[config.mk]
export PLATFORM = ihp-sg13g2
export DESIGN_NAME = alu_pipe
export DESIGN_NICKNAME = d
export VERILOG_FILES = /design/src/rtl/alu_pipe.sv
export SDC_FILE = /design/constraint.sdc
export NUM_CORES = 1
export LEC_CHECK = 0
export BUFFER_PORTS_ARGS = -buffer_cell sg13g2_buf_2
export CAP_MARGIN = 25
export CORE_MARGIN = 20
export CORE_UTILIZATION = 50
export DETAILED_ROUTE_END_ITERATION = 10
export GPL_ROUTABILITY_DRIVEN = 0
export PLACE_DENSITY = 0.73
export SYNTH_ARGS = -nofsm -noshare
export SYNTH_HDL_FRONTEND = slang
export SYNTH_SLANG_ARGS = --single-unit
[constraint.sdc]
create_clock -name clk -period 3.1 [get_ports clk]
set_input_delay 0.155 -clock clk [delete_from_list [all_inputs] [get_ports clk]]
set_output_delay 0.155 -clock clk [all_outputs]
set_load 0.02 [all_outputs]
[src/rtl/alu_pipe.sv]
// alu_pipe: pipelined integer ALU with a one-entry registered output stage and valid/ready.
// Define ALU_SEQ_SHIFT_EN to build the iterative one-bit-per-cycle SLL/SRL shifter.
module alu_pipe #(
    parameter int unsigned WIDTH = 32
) (
    input  logic             clk,
    input  logic             reset,
    input  logic             in_valid,
    output logic             in_ready,
    input  logic [WIDTH-1:0] A,
    input  logic [WIDTH-1:0] B,
    input  logic [2:0]       control,
    output logic             out_valid,
    input  logic             out_ready,
    output logic [WIDTH-1:0] out,
    output logic             overflow,
    output logic             carry,
    output logic             zero,
    output logic             negative,
    output logic             sticky_ovf,
    input  logic             clr_sticky
);
    localparam int unsigned MSB = WIDTH - 1;

    logic [WIDTH:0]   sum, diff;
    logic [WIDTH-1:0] alu_res;
    logic             alu_ovf, alu_carry;

    assign sum  = {1'b0, A} + {1'b0, B};
    assign diff = {1'b0, A} + {1'b0, ~B} + {{WIDTH{1'b0}}, 1'b1};

    always_comb begin
        alu_res   = A;
        alu_ovf   = 1'b0;
        alu_carry = 1'b0;
        unique case (control)
            3'b000: begin
                alu_res   = sum[MSB:0];
                alu_carry = sum[WIDTH];
                alu_ovf   = (A[MSB] == B[MSB]) && (sum[MSB] != A[MSB]);
            end
            3'b001: begin
                alu_res   = diff[MSB:0];
                alu_carry = diff[WIDTH];
                alu_ovf   = (A[MSB] != B[MSB]) && (diff[MSB] != A[MSB]);
            end
            3'b010:  alu_res = A & B;
            3'b011:  alu_res = A | B;
            3'b100:  alu_res = A ^ B;
            3'b101:  alu_res = ~(A | B);
            // Shift opcodes pass A through: the unshifted result for shamt==0 or no shifter.
            default: alu_res = A;
        endcase
    end

    logic             accept, wr_en;
    logic [WIDTH-1:0] wr_res;
    logic             wr_ovf, wr_carry;

    assign accept = in_valid && in_ready;

`ifdef ALU_SEQ_SHIFT_EN
    localparam int unsigned SHAMT_W = $clog2(WIDTH);

    typedef enum logic {StIdle, StShift} state_e;

    state_e             state_q, state_d;
    logic [WIDTH-1:0]   shreg_q, shreg_d, shifted;
    logic [SHAMT_W-1:0] cnt_q, cnt_d;
    logic               dir_q, dir_d;

    assign shifted  = dir_q ? (shreg_q >> 1) : (shreg_q << 1);
    assign in_ready = (state_q == StIdle) && (!out_valid || out_ready);

    always_comb begin
        state_d  = state_q;
        shreg_d  = shreg_q;
        cnt_d    = cnt_q;
        dir_d    = dir_q;
        wr_en    = 1'b0;
        wr_res   = alu_res;
        wr_ovf   = alu_ovf;
        wr_carry = alu_carry;
        unique case (state_q)
            StIdle: begin
                if (accept) begin
                    if (control[2:1] == 2'b11) begin
                        shreg_d = A;
                        cnt_d   = B[SHAMT_W-1:0];
                        dir_d   = control[0];
                        if (B[SHAMT_W-1:0] == '0) wr_en = 1'b1;
                        else                      state_d = StShift;
                    end else begin
                        wr_en = 1'b1;
                    end
                end
            end
            StShift: begin
                shreg_d = shifted;
                cnt_d   = cnt_q - SHAMT_W'(1);
                if (cnt_q == SHAMT_W'(1)) begin
                    wr_en    = 1'b1;
                    wr_res   = shifted;
                    wr_ovf   = 1'b0;
                    wr_carry = 1'b0;
                    state_d  = StIdle;
                end
            end
        endcase
    end

    always_ff @(posedge clk or posedge reset) begin
        if (reset) begin
            state_q <= StIdle;
            shreg_q <= '0;
            cnt_q   <= '0;
            dir_q   <= 1'b0;
        end else begin
            state_q <= state_d;
            shreg_q <= shreg_d;
            cnt_q   <= cnt_d;
            dir_q   <= dir_d;
        end
    end
`else
    assign in_ready = !out_valid || out_ready;

    always_comb begin
        wr_en    = accept;
        wr_res   = alu_res;
        wr_ovf   = alu_ovf;
        wr_carry = alu_carry;
    end
`endif

    always_ff @(posedge clk or posedge reset) begin
        if (reset) begin
            out        <= '0;
            out_valid  <= 1'b0;
            overflow   <= 1'b0;
            carry      <= 1'b0;
            zero       <= 1'b0;
            negative   <= 1'b0;
            sticky_ovf <= 1'b0;
        end else begin
            if (wr_en) begin
                out       <= wr_res;
                overflow  <= wr_ovf;
                carry     <= wr_carry;
                zero      <= (wr_res == '0);
                negative  <= wr_res[MSB];
                out_valid <= 1'b1;
            end else if (out_ready) begin
                out_valid <= 1'b0;
            end
            // A set in the same cycle as a clear takes priority.
            if (wr_en && wr_ovf) sticky_ovf <= 1'b1;
            else if (clr_sticky) sticky_ovf <= 1'b0;
        end
    end
endmodule
==> results of run 1 <==
-- Yosys cell counts (3+ instances only) --
cell type    n
or4_1        8
buf_4       21
nand2_1    182
buf_1      106
a22oi_1     52
a21oi_1    120
nor2_2       4
o21ai_1    179
or3_1       15
inv_1       49
xor2_1       8
nand3_1     63
a221oi_1    39
nand4_1     29
and4_1       8
nor2b_1     38
dfrbpq_1    37
buf_2       12
nand3b_1    10
xnor2_1     13
nor3_1      52
a21o_1      35
nor4_1      29
nor2_1     126
buf_8        7
or2_1       26
and2_1      35
mux2_1      28
nand2b_1    52
and3_1      12
a21oi_2      3
-- flip-flops by register name (all words and copies together), names as in the netlist --
name,cells
out,32
carry,1
out_valid,1
overflow,1
sticky_ovf,1
zero,1
-- routing by layer --
layer	wire (µm)	up-vias	share of wire [%]
Metal1	-	5412	-
Metal2	20300	5047	48
Metal3	17500	719	41
Metal4	4570	14	11
Metal5	96	-	0.23
-- worst max-delay path by stage --
stage / from / to / slack, ps
global placement: B[0] / zero$_DFFE_PP0P_ / 10
finish: B[0] / zero$_DFFE_PP0P_ / 140
floorplan: A[2] / zero$_DFFE_PP0P_ / 350
detailed placement: A[2] / zero$_DFFE_PP0P_ / -80
global route: A[2] / zero$_DFFE_PP0P_ / -10
CTS: A[2] / zero$_DFFE_PP0P_ / 90
-- power groups by stage --
stage | Sequential [mW] | Clock [mW] | Combinational [mW]
after global routing | 0.791 | 0.374 | 1.10
after detailed placement | 0.789 | 0 | 0.982
final | 0.783 | 0.349 | 1.01
after global placement | 0.785 | 0 | 0.964
after CTS | 0.784 | 0.352 | 0.987
after floorplan | 0.832 | 0 | 0.631
-- repair_timing --
item | CTS | global route
hold endpoints to repair | 0 | 0
setup buffers | 0 | 9
gates resized for setup | 0 | 6
endpoints found under the setup margin | 0 | 4
-- cell families after synthesis --
kind of cell | synth area share, %
multiplexers | 3.93
buffers and inverters | 11.5
AND/OR/NAND/NOR | 41.4
flip-flops | 12.1
XOR/XNOR | 2.04
AO/OA/AOI/OAI | 29.0
-- cell type report --
cell class	instances	area [µm²]	share of cell area (%)
clock buffers	9	212	1.29
flip-flops and latches	37	1810	11.0
inverters	50	274	1.67
repair buffers	333	2670	16.2
multi-input cells	1179	11400	69.7
clock inverters	3	16.3	0.0994
-- through the flow --
stage               setup TNS [ps]  setup slack, ps  hold slack [ps]  utilization [%]
finish                           0              143              154             56.1
global route                 -13.6            -13.6              145             56.1
CTS                              0             90.6              145             55.7
detailed placement           -80.9            -80.9              276             54.9
global placement                 0             10.4              273             54.9
floorplan                        0              352              252                -
==> impl_metrics.ini, run 1 <==
[grt]
grtUsagemetal4_pct = 1.20
grt_pass1_wl_mm = 66.1
grt_max_degree = 9
antenna_found_initial = 0
grt_overflow_total = 0
first_global_vias = 10200
grt_use_total_pct = 12.1
use_metal3_pct = 17.6
grt_util_metal2_pct = 31.4
busiest_layer = Metal2

[worst_setup_path]
crit_chain = buf_2, nor2b_1, a221oi_1, a221oi_1, buf_2, or3_1, a221oi_1, buf_2, buf_1, or3_1, a21o_1, a21oi_1, a21oi_1, nand3_1, nor4_2, and4_1, nand3_1, nor4_2, and4_2, nand4_1, o21ai_1
cp-start-kind = primary input
r2r_setup_slack_ps = 1940
crit_arrival_ps = 3000
worstSetupPathDepth = 21
crit_type = in2reg
critPathBufInv = 4
crit_path_end_kind = register
crit_fanout = 6
cp_slowest_cell = and4_2
cp_top_family = simple AND/OR/NAND/NOR gates
r2r_start = out_valid$_DFFE_PP0P_
reg2regPathDepth = 5
worstPathRequired_ps = 3140
rr_endpoint = out[6]$_DFFE_PP0P_
slowest_delay_ps = 210

[min_path]
hold_depth = 2
hold_path_class = in2reg
hp-start = in_valid
min_to = out_valid$_DFFE_PP0P_

[pwr]
netSwitchingPower_uw = 780
power_frac_seq_pct = 36.5
switching_share_pct = 36.4
internal_power_mw = 1.36
p_total_mw = 2.14
peakVddDrop_mv = 2.78
p_leak_nw = 852
power.density_nw_per_um2 = 130
clockPowerShare_pct = 16.3
power_frac_comb_pct = 47.2

[timing]
setup_viol = 0
maxSlewViolCount = 0
skew_ps = 5.31
hold_violations = 0
drv_fanout = 0
relSlewSlack_pct = 82.6
fin_crit_sh_pct = 95.4
fmax_ghz = 0.338
tightest_slew_ps = 436
fin_crit_ps = 2960

[layout]
fin_area_um2 = 16400
drive_gt1_share_pct = 9.75
layout_common_cells = 209 x buf_1, 182 x nand2_1, 179 x o21ai_1
fin_nets = 1682
instances_no_fill = 1611
n_fill_cell = 1848
antenna_cells = 0
syn_to_final_growth_pct = 10.0
layout_commonest_cell = buf_1

[synthesis]
synthCells = 1414
ys_ff_latch = 37
synth_top_cell_by_area = dfrbpq_1
ys_types = 41
synth_top_area_share_pct = 12.1
synthTopCellsByArea = dfrbpq_1 12%, o21ai_1 11%, nand2_1 8.8%
syn_area_per_cell_um2 = 10.6
synth_warnings = 1
syn_nets = 1486
seq_area_frac_synth_pct = 12.1
syn_area_um2 = 14900
synth_ff_type = dfrbpq_1

[outcome]
status = completed

[route]
postRouteWirelength_mm = 42.4
drc_errors = 0
initialDrtViolationCount = 976
first_pass_iters = 5
drtAntennaViolNets = 0
viasPerCell = 6.95
detailroute.via_count = 11200
wl_per_cell_um = 26.3

[cts]
clk_pin_slew_ps = 30
cts_made_buffers = 9
clock-sinks = 37
htreeDepth = 3
clock_latency_ps = 170
cts-root-buf = buf_8
cts_buffer_depth = 2
cts_tree = done
ctsHoldBuffers = 0

[die]
fp.dieW_um = 213
taps = 0
io_pins = 111
core_um2 = 29300
row_count = 45
die_area_um2 = 45300
die_h_um = 213
initial_utilization_pct = 50.9

[placement]
io_buffers = 110
dpl_cell_area_um2 = 16100
dp_cells = 1590
hpwlAfterDp_mm = 35.4

[flow_run]
drv_cap = 0
(Power assumes the default switching activity.)
==> inputs of run 2 (changes only) <==
==> constraint.sdc (replaced) <==
create_clock -name clk -period 3.65 [get_ports clk]
set_input_delay 0.1825 -clock clk [delete_from_list [all_inputs] [get_ports clk]]
set_output_delay 0.1825 -clock clk [all_outputs]
set_load 0.02 [all_outputs]
==> run 2 against run 1 <==
  * Routed wire length fell by 1.4%
  * Sequential cell count did not move
  * Clock power fell by 15%
  * Cell count fell by 4.8%
  * Largest power group unchanged
==> impl_metrics.ini, run 2 (synthesis gave the netlist of run 1 again) <==
[outcome]
status = completed

[layout]
top_register = out
ff_latch_area_um2 = 1810
largest_register_ffs = 32
instances_no_fill = 1533
fin_area_um2 = 15800
fin_nets = 1604
post-route-util_pct = 53.8
antenna_cells = 0
drive_gt1_share_pct = 9.07
n_fill_cell = 1867
multiInputGateArea_um2 = 11400
layout_commonest_cell = nand2_1
syn_to_final_growth_pct = 5.63
layout_common_cells = 182 x nand2_1, 179 x o21ai_1, 145 x buf_1

[die]
fp.dieW_um = 213
taps = 0
die_h_um = 213
io_pins = 111
initial_utilization_pct = 50.9
row_count = 45
core_um2 = 29300
die_area_um2 = 45300

[route]
drtAntennaViolNets = 0
postRouteWirelength_mm = 41.8
detailroute.via_count = 10800
drc_errors = 0
wl_per_cell_um = 27.3
viasPerCell = 7.05
initialDrtViolationCount = 873
first_pass_iters = 5

[placement]
dp_cells = 1518
hpwlAfterDp_mm = 34.6
dpl_cell_area_um2 = 15500
io_buffers = 110

[worst_setup_path]
cp-start-kind = primary input
crit_arrival_ps = 3440
crit_path_end_kind = register
crit_fanout = 8
worstPathRequired_ps = 3690
crit_type = in2reg

[timing]
rsz0062_at_grt = false
skew_ps = 3.44
fin_crit_ps = 3400
relSlewSlack_pct = 81.6
fmax_ghz = 0.294
tns_ps = 0
maxSlewViolCount = 0
tightest_slew_ps = 461
setup_viol = 0
fin_crit_sh_pct = 93.0
hold_violations = 0
drv_fanout = 0

[cts]
clock_latency_ps = 170
cts-root-buf = buf_8
cts_buffer_depth = 2
postCtsResizedCells = 0
htreeDepth = 3
ctsHoldBuffers = 0
cts_made_buffers = 9
clock-sinks = 37
clk_pin_slew_ps = 30
cts_tree = done

[flow_run]
drv_cap = 0

[pwr]
peakVddDrop_mv = 2.52
power.density_nw_per_um2 = 113
p_leak_nw = 891
p_total_mw = 1.78

[grt]
grt_pass1_wl_mm = 64.5
first_global_vias = 9925
antenna_found_initial = 0
grt_overflow_total = 0
grt_use_total_pct = 11.9
grt_max_degree = 9

[min_path]
hold_path_class = in2reg
run 2: changes by cell type in the layout (fill, tap and decap cells not counted), sizes merged:
| cell | before | now |
|---|---|---|
| buf | 342 | 264 |
run 2: worst paths after layout:
path | start | endpoint | slack [ps] | depth (start not counted)
worst min-delay path | in_valid | out_valid$_DFFE_PP0P_ | 180 | 2
worst max register to register | out_valid$_DFFE_PP0P_ | out[5]$_DFFE_PP0P_ | 2240 | 6
worst min register to register | out[25]$_DFFE_PP0P_ | out[25]$_DFFE_PP0P_ | 280 | 2
max in group asynchronous | reset | out[26]$_DFFE_PP0P_ | 2600 | 5
min in group asynchronous | reset | out[7]$_DFFE_PP0P_ | 370 | 2
worst max-delay path | A[1] | zero$_DFFE_PP0P_ | 250 | 19
run 2: layout make-up:
type	instances	area share (%)
clock inverter	3	0.104
inverter	50	1.74
multi-input combinational	1179	72.3
clock buffer	9	1.35
sequential	37	11.5
timing repair buffer	255	13.0
run 2: worst max-delay path, stage by stage:
cell	delay, ps
buf_2	70
inv_1	120
o21ai_1	280
a221oi_1	230
or3_1	240
a221oi_1	430
buf_1	200
or3_1	100
and3_1	100
o21ai_1	60
o21ai_1	170
nand3_1	110
nor4_1	200
and4_1	210
nand3_1	100
nor4_1	180
and4_2	230
nand4_1	110
o21ai_1	110
run 2: repair_timing:
item	CTS	global route
hold endpoints to repair	0	0
endpoints found under the setup margin	0	1
setup buffers	0	3
run 2: power breakdown:
group | total (mW) | internal, mW | switching [mW]
registers | 0.664 | 0.640 | 0.0245
clock network | 0.297 | 0.183 | 0.113
logic | 0.819 | 0.307 | 0.512
run 2: metrics by stage:
stage	worst slack, ps	hold WS [ps]
floorplan	875	279
global placement	182	272
detailed placement	133	276
CTS	315	165
global route	42.2	176
finish	254	176
run 2: metal layers:
layer	wire length, µm	global-route usage, %	part of all wire (%)	vias up
Metal2	20100	30.0	48	4931
Metal4	3880	1.22	9.3	5
Metal3	17800	17.9	43	617
Metal5	19	0	0.045	-
Metal1	-	-	-	5256
==> inputs of run 3 (changes only) <==
==> constraint.sdc (replaced) <==
create_clock -name clk -period 4.3 [get_ports clk]
set_input_delay 0.215 -clock clk [delete_from_list [all_inputs] [get_ports clk]]
set_output_delay 0.215 -clock clk [all_outputs]
set_load 0.02 [all_outputs]
==> run 3 against run 2 <==
  * First-iteration DRC count increased by 21%
  * Register-to-register slack improved by 840 ps
  * Hold slack gained 40 ps
  * Sequential power decreased by 15%
  * Largest cell class unchanged
  * Clock power fell by 16%
  * Largest power group unchanged
  * Via count hardly changed
  * Worst setup slack improved by 430 ps
  * Die area is the same
  * Critical path type unchanged
  * Clock skew down 1.3 ps
==> impl_metrics.ini, run 3 (synthesis gave the netlist of run 1 again) <==
[timing]
fmax_ghz = 0.277
tightest_slew_ps = 500
skew_ps = 2.18
relSlewSlack_pct = 80.0
drv_fanout = 0
tns_ps = 0
whs_ps = 216
fin_crit_sh_pct = 84.0
fin_ws_ps = 686
setup_viol = 0
rsz0062_at_grt = false
hold_violations = 0
maxSlewViolCount = 0
fin_crit_ps = 3610

[flow_run]
drv_cap = 0

[cts]
clk_pin_slew_ps = 30
clock_latency_ps = 170
cts_made_buffers = 9
cts_tree = done
cts_setup_buffers = 0
cts_buffer_depth = 2
clock-sinks = 37
htreeDepth = 3
ctsHoldBuffers = 0
postCtsResizedCells = 0
cts-root-buf = buf_8

[grt]
antenna_found_initial = 0
grt_util_metal2_pct = 30.3
grt_overflow_total = 0
grt_max_degree = 9
first_global_vias = 9657
busiest_layer = Metal2
grtUsagemetal4_pct = 0.878
grt_pass1_wl_mm = 62.7
grt_use_total_pct = 11.6
use_metal3_pct = 16.9

[die]
io_pins = 111
die_area_um2 = 45300
fp.dieW_um = 213
row_count = 45
core_um2 = 29300
taps = 0
initial_utilization_pct = 50.9
die_h_um = 213

[worst_setup_path]
crit_type = in2reg
crit_path_end_kind = register
cp-start-kind = primary input
worstPathRequired_ps = 4340
cp_slowest_cell = nand4_1
cp_top_family = compound AO/OA/AOI/OAI gates
crit_chain = buf_2, buf_1, inv_1, a221oi_1, or2_2, a221oi_1, a21oi_2, o21ai_1, and4_2, nor3_1, nor3_2, a21o_1, nand4_1, a221oi_1, o21ai_1, a221oi_1, and4_1, nand4_1, o21ai_1
slowest_delay_ps = 360
crit_arrival_ps = 3660
crit_fanout = 8
critPathBufInv = 3
crit_top_cell = a221oi_1

[route]
drc_errors = 0
first_pass_iters = 5
wl_per_cell_um = 27.0
postRouteWirelength_mm = 41.0
drtAntennaViolNets = 0
viasPerCell = 7.13
initialDrtViolationCount = 1057
detailroute.via_count = 10800

[layout]
post-route-util_pct = 53.4
instances_no_fill = 1518
largest_register_ffs = 32
syn_to_final_growth_pct = 4.90
n_fill_cell = 1913
layout_commonest_cell = nand2_1
antenna_cells = 0
drive_gt1_share_pct = 9.16
fin_nets = 1589
top_register = out
fin_area_um2 = 15700
layout_common_cells = 182 x nand2_1, 179 x o21ai_1, 130 x buf_1

[pwr]
p_leak_nw = 889
p_total_mw = 1.50
peakVddDrop_mv = 2.73
power.density_nw_per_um2 = 95.8

[placement]
hpwlAfterDp_mm = 33.8
place_ws_ps = 622
io_buffers = 110
dp_cells = 1506
dpl_cell_area_um2 = 15400

[outcome]
status = completed

[min_path]
hold_path_class = in2reg
[run 3: worst register-to-register path, stage by stage, from the launching register on]
cell and delay, ps:
dfrbpq_1 180, nand2b_1 90, nand2_1 160, buf_1 180, buf_1 180, buf_1 180
nand2_1 80, o21ai_1 40
[run 3: final timing paths]
check | start | to | slack, ps | depth (start not counted)
max | A[2] | zero$_DFFE_PP0P_ | 690 | 19
min | in_valid | out_valid$_DFFE_PP0P_ | 220 | 2
max reg2reg | out_valid$_DFFE_PP0P_ | out[29]$_DFFE_PP0P_ | 3080 | 7
min reg2reg | out[7]$_DFFE_PP0P_ | out[7]$_DFFE_PP0P_ | 280 | 2
max in group asynchronous | reset | out[4]$_DFFE_PP0P_ | 3400 | 4
min in group asynchronous | reset | out[18]$_DFFE_PP0P_ | 370 | 2
[run 3: power by group]
part	total [mW]	switching, mW	internal, mW
Sequential	0.564	0.0205	0.543
Combinational	0.687	0.430	0.257
Clock	0.250	0.0942	0.156
Total	1.50	0.545	0.955
[run 3: area by class of cell]
type,count,area (µm²),area share [%]
flip-flops and latches,37,1810,11.6
clock buffers,9,212,1.36
repair buffers,240,1940,12.4
multi-input cells,1179,11400,72.8
clock inverters,3,16.3,0.104
inverters,50,274,1.75
[run 3: layer usage]
| layer | vias to the layer above | wire [µm] |
|---|---|---|
| Metal3 | 636 | 17100 |
| Metal2 | 4933 | 19900 |
| Metal1 | 5232 | - |
| Metal4 | 16 | 3900 |
| Metal5 | - | 149 |
